This design was run with a modified .lib file in place of the original IHP SG13G2 PDK's. Gate delays, capacitances and power were changed (see the excerpt below), so these are not the results of the original IHP SG13G2. The PDK's .lef, .gds and wire RC files are unchanged.

File: config.mk
export PLATFORM = ihp-sg13g2
export DESIGN_NAME = layer_seq_ctrl
export DESIGN_NICKNAME = d
export VERILOG_FILES = /design/src/rtl/layer_seq_ctrl.sv
export SDC_FILE = /design/constraint.sdc
export NUM_CORES = 1
export LEC_CHECK = 0
export BUFFER_PORTS_ARGS = -buffer_cell sg13g2_buf_2
export CORE_ASPECT_RATIO = 0.8
export CORE_MARGIN = 17
export CORE_UTILIZATION = 40
export DETAILED_ROUTE_END_ITERATION = 8
export HOLD_SLACK_MARGIN = 0.15
export LIB_FILES = /design/modified/sg13g2_stdcell_typ_1p20V_25C.lib
export PLACE_DENSITY = 0.68
export RECOVER_POWER = 50
export SLEW_MARGIN = 0
export SYNTH_ARGS = -nofsm -noshare
export SYNTH_HDL_FRONTEND = slang
export SYNTH_SLANG_ARGS = --single-unit
File: constraint.sdc
create_clock -name clk -period 0.9 [get_ports clk]
set_input_delay 0 -clock clk [delete_from_list [all_inputs] [get_ports clk]]
set_output_delay 0 -clock clk [all_outputs]
set_load 0.02 [all_outputs]
File: src/rtl/layer_seq_ctrl.sv
// Layer sequencer: issues one node per cycle to a shared pipelined neuron
// datapath, captures the tagged results into out_vec and pulses done.
module layer_seq_ctrl #(
  parameter int NUM_NODES = 4,
  parameter int IDX_W     = 2,
  parameter int DP_LAT    = 3
) (
  input  logic                   clk,
  input  logic                   reset,
  input  logic                   start,
  input  logic                   abort,
  output logic                   dp_en,
  output logic [IDX_W-1:0]       dp_sel,
  input  logic [7:0]             dp_result,
  output logic [8*NUM_NODES-1:0] out_vec,
  output logic                   busy,
  output logic                   done,
  output logic                   start_overrun
);

  typedef enum logic [1:0] {ST_IDLE, ST_ISSUE, ST_DRAIN, ST_FIN} state_t;

  localparam logic [IDX_W-1:0] LAST_IDX = IDX_W'(NUM_NODES - 1);

  state_t           state_reg;
  logic [DP_LAT-1:0] tag_valid;
  logic [IDX_W-1:0] tag_idx [DP_LAT];
  logic             flush;
  logic             drain_clear;
  logic             tag_exit;
  logic [IDX_W-1:0] exit_idx;

  assign flush    = abort && (state_reg != ST_IDLE);
  assign tag_exit = tag_valid[DP_LAT-1];
  assign exit_idx = tag_idx[DP_LAT-1];

  // The exiting stage is consumed this edge, so only the earlier stages decide emptiness.
  always_comb begin
    drain_clear = 1'b1;
    for (int i = 0; i < DP_LAT - 1; i++) begin
      if (tag_valid[i]) drain_clear = 1'b0;
    end
  end

  always_ff @(posedge clk or negedge reset) begin
    if (!reset) begin
      tag_valid <= '0;
      for (int i = 0; i < DP_LAT; i++) tag_idx[i] <= '0;
    end else begin
      for (int i = DP_LAT - 1; i >= 1; i--) begin
        tag_valid[i] <= tag_valid[i-1];
        tag_idx[i]   <= tag_idx[i-1];
      end
      tag_valid[0] <= dp_en;
      tag_idx[0]   <= dp_sel;
      if (flush) tag_valid <= '0;
    end
  end

  genvar gi;
  generate
    for (gi = 0; gi < NUM_NODES; gi++) begin : g_slice
      logic [7:0] slice_reg;
      always_ff @(posedge clk or negedge reset) begin
        if (!reset) begin
          slice_reg <= 8'h00;
        end else if (tag_exit && (exit_idx == IDX_W'(gi))) begin
          slice_reg <= dp_result;
        end
      end
      assign out_vec[8*gi +: 8] = slice_reg;
    end
  endgenerate

  always_ff @(posedge clk or negedge reset) begin
    if (!reset) begin
      state_reg     <= ST_IDLE;
      dp_en         <= 1'b0;
      dp_sel        <= '0;
      busy          <= 1'b0;
      done          <= 1'b0;
      start_overrun <= 1'b0;
    end else begin
      done <= 1'b0;
      if (start && (state_reg != ST_IDLE)) start_overrun <= 1'b1;
      case (state_reg)
        ST_IDLE: begin
          if (start && !abort) begin
            state_reg     <= ST_ISSUE;
            dp_en         <= 1'b1;
            dp_sel        <= '0;
            busy          <= 1'b1;
            start_overrun <= 1'b0;
          end
        end
        ST_ISSUE: begin
          if (abort) begin
            state_reg <= ST_IDLE;
            dp_en     <= 1'b0;
            dp_sel    <= '0;
            busy      <= 1'b0;
          end else if (dp_sel == LAST_IDX) begin
            state_reg <= ST_DRAIN;
            dp_en     <= 1'b0;
            dp_sel    <= '0;
          end else begin
            dp_sel <= dp_sel + 1'b1;
          end
        end
        ST_DRAIN: begin
          if (abort) begin
            state_reg <= ST_IDLE;
            busy      <= 1'b0;
          end else if (drain_clear) begin
            state_reg <= ST_FIN;
            busy      <= 1'b0;
            done      <= 1'b1;
          end
        end
        ST_FIN: begin
          state_reg <= ST_IDLE;
        end
        default: begin
          state_reg <= ST_IDLE;
        end
      endcase
    end
  end

endmodule
File: ihp-sg13g2_excerpts/config.mk
# From ihp-sg13g2/config.mk (excerpt)
# The design's config.mk overrides what is set with ?=.
export DONT_USE_CELLS += \
sg13g2_lgcp_1 \
sg13g2_sighold \
sg13g2_slgcp_1 \
sg13g2_dfrbp_2
export MIN_ROUTING_LAYER    ?= Metal2
export MAX_ROUTING_LAYER    ?= Metal5
File: ihp-sg13g2_excerpts/tech.lef
# From ihp-sg13g2/lef/sg13g2_tech.lef (excerpt)
LAYER Metal2
  TYPE ROUTING ;
  DIRECTION VERTICAL ;
  PITCH 0.48 ;
  WIDTH 0.20 ;
END Metal2
LAYER Metal3
  TYPE ROUTING ;
  DIRECTION HORIZONTAL ;
  PITCH 0.42 ;
  WIDTH 0.20 ;
END Metal3
LAYER Metal4
  TYPE ROUTING ;
  DIRECTION VERTICAL ;
  PITCH 0.48 ;
  WIDTH 0.20 ;
END Metal4
LAYER Metal5
  TYPE ROUTING ;
  DIRECTION HORIZONTAL ;
  PITCH 0.42 ;
  WIDTH 0.20 ;
END Metal5
# From ihp-sg13g2/lef/sg13g2_stdcell.lef (excerpt)
SITE CoreSite
  CLASS CORE ;
  SIZE 0.48 BY 3.78 ;
END CoreSite
File: ihp-sg13g2_excerpts/setRC.tcl
# From ihp-sg13g2/setRC.tcl (excerpt)
# kohm/um and pF/um, for estimates until the routed wires are extracted.
set_layer_rc -layer Metal2 -resistance 2.53519E-03 -capacitance 1.69121E-04
set_layer_rc -layer Metal3 -resistance 1.54329E-03 -capacitance 1.82832E-04
set_layer_rc -layer Metal4 -resistance 6.31424E-04 -capacitance 1.66454E-04
set_layer_rc -layer Metal5 -resistance 6.84051E-04 -capacitance 8.57431E-05
set_wire_rc -signal -resistance 2.07259E-03 -capacitance 1.73072E-04
set_wire_rc -clock -resistance 2.48603E-03 -capacitance 1.44812E-04
File: ihp-sg13g2_excerpts/modified/cells.lib
/* modified .lib (not the original values) */
/* Excerpt of the modified library that the flow read. Cells: for some kinds of gate, the type with
   the most instances after synthesis of the first run. Some cells of the worst setup path after
   synthesis of the first run are included. Some of that path's arcs have their delay table, with
   only the index points near the path's slews and loads. Of an arc's conditions, only those that
   set its delay on the path are kept. The other tables are samples, cut to their first index
   points. Other cells, attributes and tables are omitted. */
/* /design/modified/sg13g2_stdcell_typ_1p20V_25C.lib (modified) */
library (sg13g2_stdcell_typ_1p20V_25C) {
  delay_model : table_lookup;
  capacitive_load_unit (1,pf);
  leakage_power_unit : "1pW";
  time_unit : "1ns";
  voltage_unit : "1V";
  nom_voltage : 1.2;
  power_lut_template (POWER_7x7ds1) {
    variable_1 : input_transition_time;
    variable_2 : total_output_net_capacitance;
  }
  lu_table_template (TIMING_DELAY_7x7ds1) {
    variable_1 : input_net_transition;
    variable_2 : total_output_net_capacitance;
  }
  power_lut_template (passive_POWER_7x1ds1) {
    variable_1 : input_transition_time;
  }
  cell (sg13g2_a21oi_1) {
    area : 9.072;
    cell_leakage_power : 116.767;
    pin (Y) {
      direction : "output";
      function : "!((A1*A2)+B1)";
      max_capacitance : 0.3;
      timing () {
        related_pin : "A1";
        timing_sense : negative_unate;
        timing_type : combinational;
        cell_rise (TIMING_DELAY_7x7ds1) {
          index_1 ("0.0186, 0.0966, 0.174");
          index_2 ("0.001, 0.0234, 0.039");
          values ( \
            "0.0600451, 0.22874, 0.343982", \
            "0.0929892, 0.270287, 0.386072", \
            "0.111023, 0.305219, 0.422477" \
          );
        }
      }
    }
    pin (A1) {
      direction : "input";
      capacitance : 0.00382768;
    }
    pin (A2) {
      direction : "input";
      capacitance : 0.00387285;
    }
    pin (B1) {
      direction : "input";
      capacitance : 0.00365543;
    }
  }
  cell (sg13g2_and2_1) {
    area : 9.072;
    cell_leakage_power : 100.455;
    pin (X) {
      direction : "output";
      function : "(A*B)";
      max_capacitance : 0.3;
      timing () {
        related_pin : "A";
        timing_sense : positive_unate;
        timing_type : combinational;
        cell_rise (TIMING_DELAY_7x7ds1) {
          index_1 ("0.0186, 0.0966");
          index_2 ("0.001, 0.0234");
          values ( \
            "0.0649715, 0.13238", \
            "0.0965175, 0.16488" \
          );
        }
      }
    }
    pin (A) {
      direction : "input";
      capacitance : 0.00282224;
    }
    pin (B) {
      direction : "input";
      capacitance : 0.00281509;
    }
  }
  cell (sg13g2_buf_8) {
    area : 23.5872;
    cell_leakage_power : 644.202;
    pin (X) {
      direction : "output";
      function : "A";
      max_capacitance : 2.4;
      timing () {
        related_pin : "A";
        timing_sense : positive_unate;
        timing_type : combinational;
        cell_rise (TIMING_DELAY_7x7ds1) {
          index_1 ("0.0966, 0.174");
          index_2 ("0.001, 0.1872, 0.312");
          values ( \
            "0.138644, 0.248189, 0.312891", \
            "0.175048, 0.287499, 0.352062" \
          );
        }
      }
    }
    pin (A) {
      direction : "input";
      capacitance : 0.010022;
    }
  }
  cell (sg13g2_dfrbpq_1) {
    area : 48.9888;
    cell_leakage_power : 377.782;
    pin (Q) {
      direction : "output";
      function : "IQ";
      max_capacitance : 0.3;
      timing () {
        related_pin : "CLK";
        timing_sense : non_unate;
        timing_type : rising_edge;
        cell_rise (TIMING_DELAY_7x7ds1) {
          index_1 ("0.0186, 0.0966, 0.174");
          index_2 ("0.001, 0.0234, 0.039");
          values ( \
            "0.151623, 0.214909, 0.256926", \
            "0.188067, 0.251911, 0.29404", \
            "0.212965, 0.276693, 0.318811" \
          );
        }
      }
    }
    pin (CLK) {
      direction : "input";
      capacitance : 0.00279738;
      internal_power () {
        rise_power (passive_POWER_7x1ds1) {
          index_1 ("0.0186, 0.0966");
          values ( \
            "0.00950025, 0.00916803" \
          );
        }
      }
    }
    pin (D) {
      direction : "input";
      capacitance : 0.00143382;
    }
    pin (RESET_B) {
      direction : "input";
      capacitance : 0.00513753;
    }
    ff (IQ,IQN) {
      clear : "RESET_B'";
      clocked_on : "CLK";
      next_state : "D";
    }
  }
  cell (sg13g2_inv_1) {
    area : 5.4432;
    cell_leakage_power : 76.2339;
    pin (Y) {
      direction : "output";
      function : "!(A)";
      max_capacitance : 0.3;
    }
    pin (A) {
      direction : "input";
      capacitance : 0.00240866;
    }
  }
  cell (sg13g2_inv_4) {
    area : 10.8864;
    pin (Y) {
      direction : "output";
      function : "!(A)";
      max_capacitance : 1.2;
      timing () {
        related_pin : "A";
        timing_sense : negative_unate;
        timing_type : combinational;
        cell_fall (TIMING_DELAY_7x7ds1) {
          index_1 ("0.0186, 0.0966");
          index_2 ("0.001, 0.0936");
          values ( \
            "0.0162646, 0.0721143", \
            "0.0319803, 0.117677" \
          );
        }
      }
    }
    pin (A) {
      direction : "input";
      capacitance : 0.00942572;
    }
  }
  cell (sg13g2_mux2_1) {
    area : 18.144;
    cell_leakage_power : 325.167;
    pin (X) {
      direction : "output";
      function : "(!S*A0)+(S*A1)";
      max_capacitance : 0.3;
      timing () {
        related_pin : "S";
        timing_sense : negative_unate;
        timing_type : combinational;
        when : "(A0 * !A1)";
        cell_fall (TIMING_DELAY_7x7ds1) {
          index_1 ("0.0186, 0.0966");
          index_2 ("0.001, 0.0234");
          values ( \
            "0.145537, 0.214918", \
            "0.180592, 0.249897" \
          );
        }
      }
      internal_power () {
        related_pin : "S";
        rise_power (POWER_7x7ds1) {
          index_1 ("0.0186, 0.0966");
          index_2 ("0.001, 0.0234");
          values ( \
            "0.00571837, 0.00595814", \
            "0.00566082, 0.00588844" \
          );
        }
      }
    }
    pin (A0) {
      direction : "input";
      capacitance : 0.00336447;
    }
    pin (A1) {
      direction : "input";
      capacitance : 0.00349038;
    }
    pin (S) {
      direction : "input";
      capacitance : 0.00611088;
    }
  }
  cell (sg13g2_nand2_1) {
    area : 7.2576;
    cell_leakage_power : 108.057;
    pin (Y) {
      direction : "output";
      function : "!(A*B)";
      max_capacitance : 0.3;
      timing () {
        related_pin : "A";
        timing_sense : negative_unate;
        timing_type : combinational;
        cell_rise (TIMING_DELAY_7x7ds1) {
          index_1 ("0.0186, 0.0966");
          index_2 ("0.001, 0.0234, 0.039");
          values ( \
            "0.0224908, 0.0859917, 0.128795", \
            "0.0432685, 0.128218, 0.172548" \
          );
        }
      }
    }
    pin (A) {
      direction : "input";
      capacitance : 0.00294365;
    }
    pin (B) {
      direction : "input";
      capacitance : 0.00303768;
    }
  }
  cell (sg13g2_nor2_1) {
    area : 7.2576;
    cell_leakage_power : 58.8757;
    pin (Y) {
      direction : "output";
      function : "!(A+B)";
      max_capacitance : 0.3;
    }
    pin (A) {
      direction : "input";
      capacitance : 0.00304068;
    }
    pin (B) {
      direction : "input";
      capacitance : 0.00291906;
    }
  }
  cell (sg13g2_nor3_2) {
    area : 16.3296;
    pin (Y) {
      direction : "output";
      function : "!(A+B+C)";
      max_capacitance : 0.6;
      timing () {
        related_pin : "B";
        timing_sense : negative_unate;
        timing_type : combinational;
        cell_rise (TIMING_DELAY_7x7ds1) {
          index_1 ("0.0186, 0.0966, 0.174");
          index_2 ("0.001, 0.0468");
          values ( \
            "0.103516, 0.431032", \
            "0.14279, 0.477581", \
            "0.166088, 0.51948" \
          );
        }
      }
    }
    pin (A) {
      direction : "input";
      capacitance : 0.00575969;
    }
    pin (B) {
      direction : "input";
      capacitance : 0.0057518;
    }
    pin (C) {
      direction : "input";
      capacitance : 0.00557185;
    }
  }
  cell (sg13g2_o21ai_1) {
    area : 9.072;
    cell_leakage_power : 91.1808;
    pin (Y) {
      direction : "output";
      function : "!((A1+A2)*B1)";
      max_capacitance : 0.3;
      timing () {
        related_pin : "A1";
        timing_sense : negative_unate;
        timing_type : combinational;
        cell_rise (TIMING_DELAY_7x7ds1) {
          index_1 ("0.0186, 0.0966");
          index_2 ("0.001, 0.0234, 0.039");
          values ( \
            "0.0848887, 0.284006, 0.42035", \
            "0.121092, 0.325161, 0.461863" \
          );
        }
      }
      internal_power () {
        related_pin : "B1";
        rise_power (POWER_7x7ds1) {
          index_1 ("0.0186, 0.0966, 0.174");
          index_2 ("0.001, 0.0234");
          values ( \
            "0.00136365, 0.00177718", \
            "0.00124016, 0.00158713", \
            "0.00135955, 0.00147065" \
          );
        }
      }
    }
    pin (A1) {
      direction : "input";
      capacitance : 0.00320297;
    }
    pin (A2) {
      direction : "input";
      capacitance : 0.00317357;
    }
    pin (B1) {
      direction : "input";
      capacitance : 0.00304915;
    }
  }
}
(results with the modified .lib)
# [Yosys cells after proc, flatten, opt, wreduce, memory -nomap -nowiden]
# Cells that the tools add are included.
[op_classes] add_sub_neg=1 n_mul=0 div_mod_pow=0 n_lt_le_gt_ge=0 n_eq_ne=11 shifts=0 n_mux=27 n_bitwise=0 reduce_logical=17
[op_table] cell="$mux 2" count=8
[op_table] cell="$mux 1" count=14
[op_table] cell="$eq 2x2->1 const B" count=5
[op_table] cell="$pmux 2 s4" count=1
[op_table] cell="$logic_and 1x1->1" count=7
[op_table] cell="$ne 3x3->1 const B" count=2
[op_table] cell="$reduce_and 3->1" count=2
[op_table] cell="$eq 2x1->1 const B" count=2
[op_table] cell="$logic_not 2->1" count=2
[op_table] cell="$ne 2x2->1 const B" count=2
[op_table] cell="$pmux 2 s2" count=1
[op_table] cell="$reduce_and 4->1" count=1
[op_table] cell="$reduce_bool 2->1" count=2
[op_table] cell="$mux 3" count=1
[op_table] cell="$pmux 1 s3" count=1
[op_table] cell="$reduce_bool 3->1" count=1
[op_table] cell="$add 2x1->2 const B" count=1
[op_table] cell="$pmux 1 s2" count=1
[op_table] cell="$reduce_and 2->1" count=1
[op_table] cell="$logic_not 1->1" count=1
[totals] reg_bits=49 latch_bits=0 ramBits=0 romBits=0 in_bits=12 output_inout_bits=38 wordCells=70 n_memories=0

# [Depth between registers and ports, before layout]
# Gate-level depths: netlist of the first run.
[logic_depth] depth_word=5 depth_mapped=5 mapped_depth_nobuf=4

# [Least setup slack after synthesis of the first run]
# Ideal clock, no wire load.
[synth_timing] kind="register -> register" from="register tag_valid[2]" to="register g_slice[0].slice_reg[0]" setup_time_ps=119 arrival_time_ps=760 required_time_ps=781 path_slack_ps=21 path_stages_with_launch=5 cell_sequence="dfrbpq_1 -> inv_4 -> nor3_2 -> buf_8 -> mux2_1"
[synth_between] elab_chain_len=1
[synth_rtl] item="start, declared" line="26" rtl="logic [DP_LAT-1:0] tag_valid;"
[synth_rtl] item="start signal, assigned by index" line="51" rtl="tag_valid[i] <= tag_valid[i-1];"
[synth_rtl] item="$logic_and 1x1->1" line="67" rtl="end else if (tag_exit && (exit_idx == IDX_W'(gi))) begin"
[synth_rtl] item="end signal, assigned" line="68" rtl="slice_reg <= dp_result;"
[synth_rtl] item="end, declared" line="63" rtl="logic [7:0] slice_reg;"
# No other way between the ends.
# A chain may end at the register's enable or synchronous reset.

# [Cells and area after synthesis of the first run, for the excerpt's cell types]
[synth_cell_usage] lib_cell="dfrbpq_1" count=49 total_area_um2=2400.5
[synth_cell_usage] lib_cell="mux2_1" count=32 total_area_um2=580.6
[synth_cell_usage] lib_cell="o21ai_1" count=9 total_area_um2=81.6
[synth_cell_usage] lib_cell="a21oi_1" count=6 total_area_um2=54.4
[synth_cell_usage] lib_cell="inv_1" count=4 total_area_um2=21.8
[synth_cell_usage] lib_cell="buf_8" count=3 total_area_um2=70.8
[synth_cell_usage] lib_cell="and2_1" count=3 total_area_um2=27.2
[synth_cell_usage] lib_cell="nand2_1" count=3 total_area_um2=21.8
[synth_cell_usage] lib_cell="nor2_1" count=3 total_area_um2=21.8
[synth_cell_usage] lib_cell="nor3_2" count=2 total_area_um2=32.7
[synth_cell_usage] lib_cell="inv_4" count=1 total_area_um2=10.9
[synth_cell_usage] lib_cell="other types (11)" count=16 total_area_um2=174.2
[synth_cell_usage] lib_cell="all cells" count=131 total_area_um2=3498.2

# [Slew, load and delay along the worst setup path after synthesis of the first run]
# Ideal clock, no wire load.
[synth_launch] kind="register -> register" launch_clock_arrival_ns=0.0000
[synth_path_arcs] lib_cell="dfrbpq_1" arc="CLK->Q" edges="rise->rise" input_slew_ns=0.0000 fanout=3 load_pF=0.0160 arc_delay_ns=0.1851 t_out_ns=0.1851
[synth_path_arcs] lib_cell="inv_4" arc="A->Y" edges="rise->fall" input_slew_ns=0.0723 fanout=2 load_pF=0.0115 arc_delay_ns=0.0358 t_out_ns=0.2208
[synth_path_arcs] lib_cell="nor3_2" arc="B->Y" edges="fall->rise" input_slew_ns=0.0240 fanout=1 load_pF=0.0102 arc_delay_ns=0.1721 t_out_ns=0.3929
[synth_path_arcs] lib_cell="buf_8" arc="A->X" edges="rise->rise" input_slew_ns=0.1649 fanout=8 load_pF=0.0493 arc_delay_ns=0.1998 t_out_ns=0.5928
[synth_path_arcs] lib_cell="mux2_1" arc="S->X" edges="rise->fall" input_slew_ns=0.0648 fanout=1 load_pF=0.0014 arc_delay_ns=0.1676 t_out_ns=0.7604
[synth_capture] arrival_time_ns=0.7604 required_time_ns=0.7810 path_slack_ns=0.0206

(results with the modified .lib)
==> results of run 1 <==
==> stage by stage <==
step | setup TNS [ps] | power, uW
6_report | -647 | 5820
3_5_place_dp | -682 | 4920
5_1_grt | -1930 | 6080
3_3_place_gp | -116 | 4880
4_1_cts | -678 | 5850
2_1_floorplan | 0 | 4240
==> logic make-up (layout without fill, tap and decap cells) <==
group                  count (synthesis)  after routing  synth area share (%)
DFF                                   49             49                  68.6
and+or+nand+nor                       20             20                  5.50
AOI/OAI and AO/OA                     18             18                  5.03
muxes                                 32             32                  16.6
buffers and inverters                 12            107                  4.25
==> worst max-delay path by stage <==
stage,cells after the start,from,to,slack (ps)
2_1_floorplan,4,tag_valid[2],g_slice[0].slice_reg[0],20
3_3_place_gp,4,tag_valid[2],g_slice[0].slice_reg[5],-20
3_5_place_dp,4,tag_valid[2],g_slice[0].slice_reg[3],-60
4_1_cts,3,exit_idx[0],g_slice[0].slice_reg[4],-50
5_1_grt,3,reset,g_slice[3].slice_reg[7],-90
6_report,3,reset,g_slice[3].slice_reg[7],-70
==> cell type report <==
| class | count | area, sq um | area share [%] |
|---|---|---|---|
| Multi-Input combinational cell | 70 | 949 | 20.9 |
| Timing Repair Buffer | 85 | 947 | 20.8 |
| Sequential cell | 49 | 2410 | 53.1 |
| Inverter | 6 | 39.9 | 0.879 |
| Clock buffer | 16 | 194 | 4.27 |
==> synthesized netlist by cell type <==
cell and count:
a21o_1 2, a21oi_1 6, a221oi_1 1, and2_1 3, buf_2 1, buf_4 2, buf_8 3, dfrbpq_1 49
inv_1 4, inv_2 1, inv_4 1, mux2_1 32, nand2_1 3, nand2b_1 2, nand3_1 2, nand4_1 1
nor2_1 3, nor2b_2 1, nor3_1 2, nor3_2 2, nor4_1 1, o21ai_1 9
==> what timing repair did <==
action | in CTS | in global routing
setup buffers | 0 | 1
endpoints found under the setup margin | 16 | 24
resized for setup | 3 | 9
hold endpoints to repair | 47 | 10
pin swaps | 2 | 1
hold buffers | 12 | 3
==> tightest hold or removal path: cells and delay by family <==
| kind | cells | cell delay, ps |
|---|---|---|
| compound gates | 2 | 190 |
| simple gates | 2 | 170 |
| buf+inv | 1 | 100 |
==> power by group through the flow <==
stage	Sequential, uW	Clock (uW)	Combinational, uW
5_1_grt	3640	1030	1410
6_report	3580	920	1320
3_3_place_gp	3610	0	1280
3_5_place_dp	3630	0	1290
2_1_floorplan	3910	0	333
4_1_cts	3580	941	1330
==> routing by layer <==
metal | vias up | wire [um]
Metal3 | 7 | 2510
Metal4 | 0 | 25
Metal5 | - | 0
Metal1 | 689 | -
Metal2 | 560 | 3660
==> flow_metrics.env, run 1 <==
export IMPL_outcome="complete, but fails checks"
export IMPL_violations="negative setup slack"
export IMPL_path_max_fanout=6
export IMPL_synthCells=131
export IMPL_antenna_found_initial=0
export IMPL_grt_most_used_layer="Metal2"
export IMPL_ctsLongestPathBuffers=2
export IMPL_vias_per_cell=5.56
export IMPL_synth_area_leaders="dfrbpq_1, mux2_1, o21ai_1"
export IMPL_fin_nets=233
export IMPL_pwr_share_seq_pct=61.5
export IMPL_switching_share_pct=26.0
export IMPL_synth_largest_area_cell="dfrbpq_1"
export IMPL_rrSetupSlack_ps=-30
export IMPL_slowest_stage="dlygate4sd3_1"
export IMPL_metal2_usage_pct=15.1
export IMPL_start_util_pct=42.3
export IMPL_synth_fp_nets=143
export IMPL_p_clk_share_pct=15.8
export IMPL_dp_cells=194
export IMPL_ys_seq_area_share_pct=68.6
export IMPL_min_path_cells=5
export IMPL_grt_use_metal4_pct=0
export IMPL_vias=1256
export IMPL_cp_start_kind="primary input"
export IMPL_wl_per_cell_um=27.4
export IMPL_maxSlewViolCount=0
export IMPL_grt_pass1_vias=1380
export IMPL_p_leak_uw=0.255
export IMPL_final_min_clock_period_ps=969
export IMPL_finalCritPeriodShare_pct=108
export IMPL_skew_ps=8.16
export IMPL_htree_levels=3
export IMPL_wirelength_um=6200
export IMPL_taps=0
export IMPL_critPathRequiredTime_ps=1130
export IMPL_grtUsageTotal_pct=5.48
export IMPL_min_delay_path_class="primary input to flip-flop"
export IMPL_yosys_warnings=1
export IMPL_largest_reg_flops=32
export IMPL_placed_cell_area_sq_um=4090
export IMPL_area_growth_pct=29.9
export IMPL_cap_violations=0
export IMPL_diodes=0
export IMPL_dp_hpwl_um=4580
export IMPL_core_sq_um=8270
export IMPL_powerDensity_nw_per_um2=1280
export IMPL_p_int_uw=4310
export IMPL_ios=50
export IMPL_yosysUniqueCellTypes=22
export IMPL_slew_headroom_pct=86.6
export IMPL_layout_common_cells="buf_2, dfrbpq_1, mux2_1"
export IMPL_clkLatencyLatePin_ps=380
export IMPL_drt_pre_antenna_iters=4
export IMPL_synth_area_sq_um=3500
export IMPL_critPathTopFamily="buffers and inverters"
export IMPL_fill_cells=440
export IMPL_initialDrtViolationCount=33
export IMPL_use_metal3_pct=7.83
export IMPL_dp_slack_ps=-59.2
export IMPL_drive_gt1_share_pct=36.7
export IMPL_cp_cell_sequence="buf_1 -> dlygate4sd3_1 -> buf_1"
export IMPL_cts_sinks=49
export IMPL_drv_fanout=0
export IMPL_hold_end="dp_sel[1]"
export IMPL_cts_made_buffers=9
export IMPL_power_switching_uw=1510
export IMPL_reg2regPathDepth=3
export IMPL_setup_viol=24
export IMPL_worstHoldStart="abort"
export IMPL_rows=21
export IMPL_final_util_pct=54.9
export IMPL_critical_path_arrival_ps=1200
export IMPL_die_y_um=118
export IMPL_finalHoldViolCount=0
export IMPL_yosysTopAreaCellShare_pct=68.6
export IMPL_combPwrFrac_pct=22.7
export IMPL_rsz0062_at_grt="true"
export IMPL_worst_pin_slew_ps=336
export IMPL_slowest_delay_ps=740
export IMPL_cp_common_cell="buf_1"
export IMPL_gp_congestion=0.519
export IMPL_die_w_um=139
export IMPL_ant_nets=0
export IMPL_final_cells=226
export IMPL_rr_endpoint="g_slice[0].slice_reg[4]"
export IMPL_drc=0
export IMPL_cts_tree="done"
export IMPL_io_buffers=49
export IMPL_grt_overflow=0
export IMPL_dieArea_sq_um=16300
export IMPL_final_area_sq_um=4540
export IMPL_final_common_cell="buf_2"
export IMPL_cp_end_kind="asynchronous set/reset pin"
export IMPL_grt_max_degree=9
export IMPL_worst_slack_ps=-69.0
export IMPL_clockRootBuffer="buf_4"
export IMPL_ir_drop_uv=10500
export IMPL_syn_mean_instance_area_sq_um=26.7
export IMPL_grt_pass1_wl_um=9690
export IMPL_synth_seq_cells=49
export IMPL_clk_pin_slew_ps=70
export IMPL_hold_slack_ps=120
export IMPL_fmax_ghz=1.03
export IMPL_crit_buf_inv=3
export IMPL_r2r_start="exit_idx[0]"
export IMPL_crit_type="primary input to asynchronous set/reset pin"
Note: power is estimated with default switching activity, not from simulation.
==> run 2, diff against run 1 <==
--- a/config.mk
+++ b/config.mk
@@ -6,7 +6,6 @@
 export NUM_CORES = 1
 export LEC_CHECK = 0
 export BUFFER_PORTS_ARGS = -buffer_cell sg13g2_buf_2
-export CORE_ASPECT_RATIO = 0.8
 export CORE_MARGIN = 17
 export CORE_UTILIZATION = 40
 export DETAILED_ROUTE_END_ITERATION = 8
@@ -14,6 +13,7 @@
 export LIB_FILES = /design/modified/sg13g2_stdcell_typ_1p20V_25C.lib
 export PLACE_DENSITY = 0.68
 export RECOVER_POWER = 50
+export REMOVE_ABC_BUFFERS = 1
 export SLEW_MARGIN = 0
 export SYNTH_ARGS = -nofsm -noshare
 export SYNTH_HDL_FRONTEND = slang
(results with the modified .lib)
==> run 2 against run 1 <==
- the flow finishes with violations (negative hold slack, negative setup slack)
- sequential power about the same
- wire length increased by 2.4%
- total power barely moved
- utilization down 1.8 points
- cell count decreased by 0.44%
- via count grew 3.3%
- sequential share of layout area grew 0.52 points
- setup slack got worse by 31 ps
- clock skew shrank 2.4 ps
- worst hold slack lost 240 ps
- fmax decreased by 3.1%
- critical endpoint is now g_slice[2].slice_reg[6]
- largest cell class unchanged
==> flow_metrics.env, run 2 (synthesis gave the netlist of run 1 again) <==
export IMPL_finalHoldViolCount=2
export IMPL_die_y_um=128
export IMPL_outcome="complete, but fails checks"
export IMPL_worst_slack_ps=-100
export IMPL_grt_max_degree=9
export IMPL_drc=0
export IMPL_ios=50
export IMPL_taps=0
export IMPL_pwr_share_seq_pct=61.4
export IMPL_setup_viol=17
export IMPL_antenna_found_initial=0
export IMPL_fin_nets=232
export IMPL_drv_fanout=0
export IMPL_initialDrtViolationCount=60
export IMPL_rrSetupSlack_ps=-100
export IMPL_slew_headroom_pct=86.7
export IMPL_io_buffers=49
export IMPL_fmax_ghz=1.00
export IMPL_finalCritPeriodShare_pct=111
export IMPL_drt_pre_antenna_iters=4
export IMPL_min_delay_path_class="primary input to flip-flop"
export IMPL_final_common_cell="buf_2"
export IMPL_hold_slack_ps=-119
export IMPL_clk_pin_slew_ps=70
export IMPL_skew_ps=5.73
export IMPL_dp_hpwl_um=4780
export IMPL_worst_pin_slew_ps=333
export IMPL_final_util_pct=53.2
export IMPL_critical_path_arrival_ps=1270
export IMPL_cp_end_kind="flip-flop"
export IMPL_rsz0062_at_grt="true"
export IMPL_critPathRequiredTime_ps=1170
export IMPL_p_clk_share_pct=15.9
export IMPL_final_min_clock_period_ps=1000
export IMPL_wirelength_um=6350
export IMPL_core_sq_um=8450
export IMPL_drive_gt1_share_pct=39.1
export IMPL_cts_sinks=49
export IMPL_grt_pass1_vias=1447
export IMPL_regArea_sq_um=2410
export IMPL_crit_type="flip-flop to flip-flop"
export IMPL_violations="negative hold slack, negative setup slack"
export IMPL_die_w_um=128
export IMPL_start_util_pct=41.4
export IMPL_cap_violations=0
export IMPL_ir_drop_uv=6730
export IMPL_power_switching_uw=1520
export IMPL_grtUsageTotal_pct=5.63
export IMPL_finalPower_uw=5810
export IMPL_multi_input_area_sq_um=953
export IMPL_ctsLongestPathBuffers=2
export IMPL_wl_per_cell_um=28.2
export IMPL_cp_start_kind="flip-flop"
export IMPL_powerDensity_nw_per_um2=1290
export IMPL_dieArea_sq_um=16300
export IMPL_htree_levels=3
export IMPL_cts_tree="done"
export IMPL_vias_per_cell=5.76
export IMPL_gp_congestion=0.466
export IMPL_switching_share_pct=26.1
export IMPL_p_leak_uw=0.269
export IMPL_ant_nets=0
export IMPL_maxSlewViolCount=0
export IMPL_rows=24
export IMPL_grt_overflow=0
export IMPL_combPwrFrac_pct=22.7
export IMPL_cts_made_buffers=9
export IMPL_vias=1297
export IMPL_area_growth_pct=28.4
export IMPL_fin_setup_tns_ps=-1180
export IMPL_largest_reg_flops=32
export IMPL_p_int_uw=4300
export IMPL_path_max_fanout=4
export IMPL_clockRootBuffer="buf_4"
export IMPL_clkLatencyLatePin_ps=380
export IMPL_fill_cells=459
export IMPL_grt_pass1_wl_um=9790
export IMPL_layout_common_cells="buf_2, dfrbpq_1, mux2_1"
export IMPL_diodes=0
-- run 2: worst paths after layout --
kind                              start                      end  cells past startpoint
min                               abort             state_reg[0]                      2
max                        tag_valid[2]  g_slice[2].slice_reg[6]                      4
max reg2reg                tag_valid[2]  g_slice[2].slice_reg[6]                      4
max in group asynchronous         reset             tag_valid[1]                      3
min in group asynchronous         reset  g_slice[3].slice_reg[7]                      2
min reg2reg                  tag_idx[5]               tag_idx[3]                      0
-- run 2: metal layers --
| layer | track usage [%] | wire [um] |
|---|---|---|
| Metal2 | 15.0 | 3550 |
| Metal3 | 8.21 | 2730 |
| Metal4 | 0.117 | 73 |
| Metal5 | 0 | 0 |
-- run 2: power groups by stage --
stage | Combinational, uW | Sequential (uW) | Clock, uW
3_5_place_dp | 1300 | 3620 | 0
2_1_floorplan | 303 | 3910 | 0
4_1_cts | 1340 | 3580 | 953
6_report | 1320 | 3570 | 924
5_1_grt | 1430 | 3630 | 1030
3_3_place_gp | 1270 | 3600 | 0
-- run 2: stage by stage --
step | cells | cell area [sq um] | setup slack (ps) | hold WS (ps)
after floorplan | 125 | 3390 | -161 | 57.4
after global placement | 195 | 4080 | -38.6 | 180
after detailed placement | 195 | 4080 | -83.8 | 182
after CTS | 223 | 4480 | -71.2 | -144
after global routing | 225 | 4490 | -173 | -147
final | 225 | 4490 | -100 | -119
-- run 2: critical path: stages, from the launching register on --
cell and delay [ps]:
dfrbpq_2 210, inv_4 30, nor3_2 210, buf_2 250, mux2_1 190
-- run 2: final cells by class --
class	instances	area share, %
Sequential cell	49	53.6
Inverter	6	0.889
Multi-Input combinational cell	70	21.2
Timing Repair Buffer	84	20.0
Clock buffer	16	4.32
-- run 2: repair_timing --
action	CTS	global route
resized for setup	6	8
setup buffers	0	1
hold buffers	12	2
pin swaps	2	1
endpoints found under the hold margin	47	10
gates cloned	0	0
endpoints found under the setup margin	21	31
==> run 3, diff against run 2 <==
--- a/config.mk
+++ b/config.mk
@@ -11,7 +11,7 @@
 export DETAILED_ROUTE_END_ITERATION = 8
 export HOLD_SLACK_MARGIN = 0.15
 export LIB_FILES = /design/modified/sg13g2_stdcell_typ_1p20V_25C.lib
-export PLACE_DENSITY = 0.68
+export PLACE_DENSITY_LB_ADDON = 0.1
 export RECOVER_POWER = 50
 export REMOVE_ABC_BUFFERS = 1
 export SLEW_MARGIN = 0
(results with the modified .lib)
==> run 3 against run 2 <==
- clock power down 1%
- critical path type unchanged
- highest routed layer unchanged
- setup slack gained 39 ps
- via count up 0.62%
- fmax is 4.1% higher
- the run still ends with negative hold slack, negative setup slack unresolved
==> flow_metrics.env, run 3 (synthesis gave the netlist of run 1 again) <==
export IMPL_outcome="complete, but fails checks"
export IMPL_violations="negative hold slack, negative setup slack"
export IMPL_p_leak_uw=0.266
export IMPL_switching_share_pct=25.9
export IMPL_multi_input_area_sq_um=953
export IMPL_layout_common_cells="buf_2, dfrbpq_1, mux2_1"
export IMPL_initialDrtViolationCount=53
export IMPL_slowest_stage="dfrbpq_2"
export IMPL_grt_max_degree=9
export IMPL_vias=1305
export IMPL_wirelength_um=6170
export IMPL_path_max_fanout=4
export IMPL_vias_per_cell=5.67
export IMPL_setup_viol=52
export IMPL_start_util_pct=41.4
export IMPL_critical_path_arrival_ps=1230
export IMPL_largest_reg_flops=32
export IMPL_slowest_delay_ps=210
export IMPL_final_common_cell="buf_2"
export IMPL_cap_violations=0
export IMPL_finalHoldViolCount=4
export IMPL_hold_end="g_slice[3].slice_reg[6]"
export IMPL_regArea_sq_um=2410
export IMPL_die_w_um=128
export IMPL_rr_endpoint="g_slice[1].slice_reg[5]"
export IMPL_worst_pin_slew_ps=240
export IMPL_skew_ps=6.23
export IMPL_diodes=0
export IMPL_cts_made_buffers=9
export IMPL_worst_slack_ps=-61.3
export IMPL_clk_pin_slew_ps=70
export IMPL_clockRootBuffer="buf_4"
export IMPL_crit_type="flip-flop to flip-flop"
export IMPL_core_sq_um=8450
export IMPL_drive_gt1_share_pct=32.2
export IMPL_dp_hpwl_um=4730
export IMPL_power_switching_uw=1490
export IMPL_cp_cell_sequence="buf_1 -> nand3_1 -> buf_4 -> mux2_1"
export IMPL_area_growth_pct=29.3
export IMPL_r2r_start="tag_valid[2]"
export IMPL_ios=50
export IMPL_die_y_um=128
export IMPL_p_int_uw=4260
export IMPL_final_util_pct=53.5
export IMPL_critPathRequiredTime_ps=1170
export IMPL_grt_overflow=0
export IMPL_finalCritPeriodShare_pct=107
export IMPL_gp_congestion=0.458
export IMPL_slew_headroom_pct=90.4
export IMPL_cp_start_kind="flip-flop"
export IMPL_rsz0062_at_grt="true"
export IMPL_powerDensity_nw_per_um2=1270
export IMPL_rrSetupSlack_ps=-60
export IMPL_fill_cells=461
export IMPL_cts_sinks=49
export IMPL_worstHoldStart="dp_result[6]"
export IMPL_pwr_share_seq_pct=61.9
export IMPL_htree_levels=3
export IMPL_cp_end_kind="flip-flop"
export IMPL_taps=0
export IMPL_wl_per_cell_um=26.8
export IMPL_hold_slack_ps=-114
export IMPL_combPwrFrac_pct=22.3
export IMPL_grt_pass1_vias=1356
export IMPL_grt_pass1_wl_um=9450
export IMPL_dp_slack_ps=-64.7
export IMPL_ant_nets=0
export IMPL_min_delay_path_class="primary input to flip-flop"
export IMPL_final_min_clock_period_ps=961
export IMPL_reg2regPathDepth=4
export IMPL_drc=0
export IMPL_antenna_found_initial=0
export IMPL_grtUsageTotal_pct=5.54
export IMPL_clkLatencyLatePin_ps=380
export IMPL_drv_fanout=0
export IMPL_maxSlewViolCount=0
export IMPL_min_path_cells=2
export IMPL_dieArea_sq_um=16300
export IMPL_fmax_ghz=1.04
export IMPL_fin_nets=237
export IMPL_ir_drop_uv=9810
export IMPL_io_buffers=49
export IMPL_rows=24
export IMPL_cts_setup_buffers=0
export IMPL_drt_pre_antenna_iters=4
export IMPL_p_clk_share_pct=15.9
export IMPL_cts_tree="done"
export IMPL_ctsLongestPathBuffers=2
[run 3: cell types whose count changed in the layout (fill, tap and decap cells not counted)]
cell,change
buf_2,-15
dfrbpq_2,-1
dfrbpq_1,+1
buf_1,+17
buf_4,+2
dlygate4sd2_1,+1
[run 3: how the worst max path moves through the flow]
stage	start	endpoint	slack [ps]	cells after the start
2_1_floorplan	tag_valid[2]	g_slice[0].slice_reg[0]	-160	3
3_3_place_gp	tag_valid[2]	g_slice[2].slice_reg[1]	-30	4
3_5_place_dp	tag_valid[2]	g_slice[0].slice_reg[6]	-60	4
4_1_cts	tag_valid[2]	g_slice[2].slice_reg[6]	-60	4
5_1_grt	tag_valid[2]	g_slice[2].slice_reg[6]	-140	4
6_report	tag_valid[2]	g_slice[1].slice_reg[5]	-60	4
[run 3: through the flow]
step / setup TNS [ps] / total power (uW) / std cells / cell area, sq um
after global routing: -4690 / 6050 / 230 / 4520
after global placement: -417 / 4870 / 200 / 4100
after floorplan: -2580 / 4220 / 125 / 3390
after detailed placement: -1400 / 4910 / 200 / 4100
after CTS: -1430 / 5850 / 228 / 4500
final: -1670 / 5750 / 230 / 4520
[run 3: area by class of cell]
| cell class | count | share of cell area [%] |
|---|---|---|
| Timing Repair Buffer | 89 | 20.5 |
| Inverter | 6 | 0.883 |
| Multi-Input combinational cell | 70 | 21.1 |
| Clock buffer | 16 | 4.29 |
| Sequential cell | 49 | 53.3 |
[run 3: critical path: cells and delay by family (launching register included)]
family / cells / cell delay [ps]
flip-flops: 1 / 210
AND/OR/NAND/NOR: 1 / 150
multiplexers: 1 / 160
buffers and inverters: 2 / 340
[run 3: timing repair]
action,4_1_cts,5_1_grt
setup endpoints to repair,32,40
endpoints found under the hold margin,48,8
hold buffers,12,2
gates cloned,0,0
gates resized for setup,3,12
pin swaps,1,0
[run 3: power groups by stage]
stage	sequential (uW)	clock, uW	combinational, uW
after floorplan	3910	0	303
after global placement	3590	0	1280
after detailed placement	3610	0	1300
after CTS	3570	944	1340
after global routing	3620	1040	1400
final	3560	913	1280
[run 3: per-layer routing]
metal,up-vias,wire (um),part of all wire (%),global-route usage [%]
Metal5,-,0,0,0
Metal2,588,3510,57,15.2
Metal4,0,86,1.4,0
Metal3,24,2580,42,7.85
Metal1,693,-,-,-
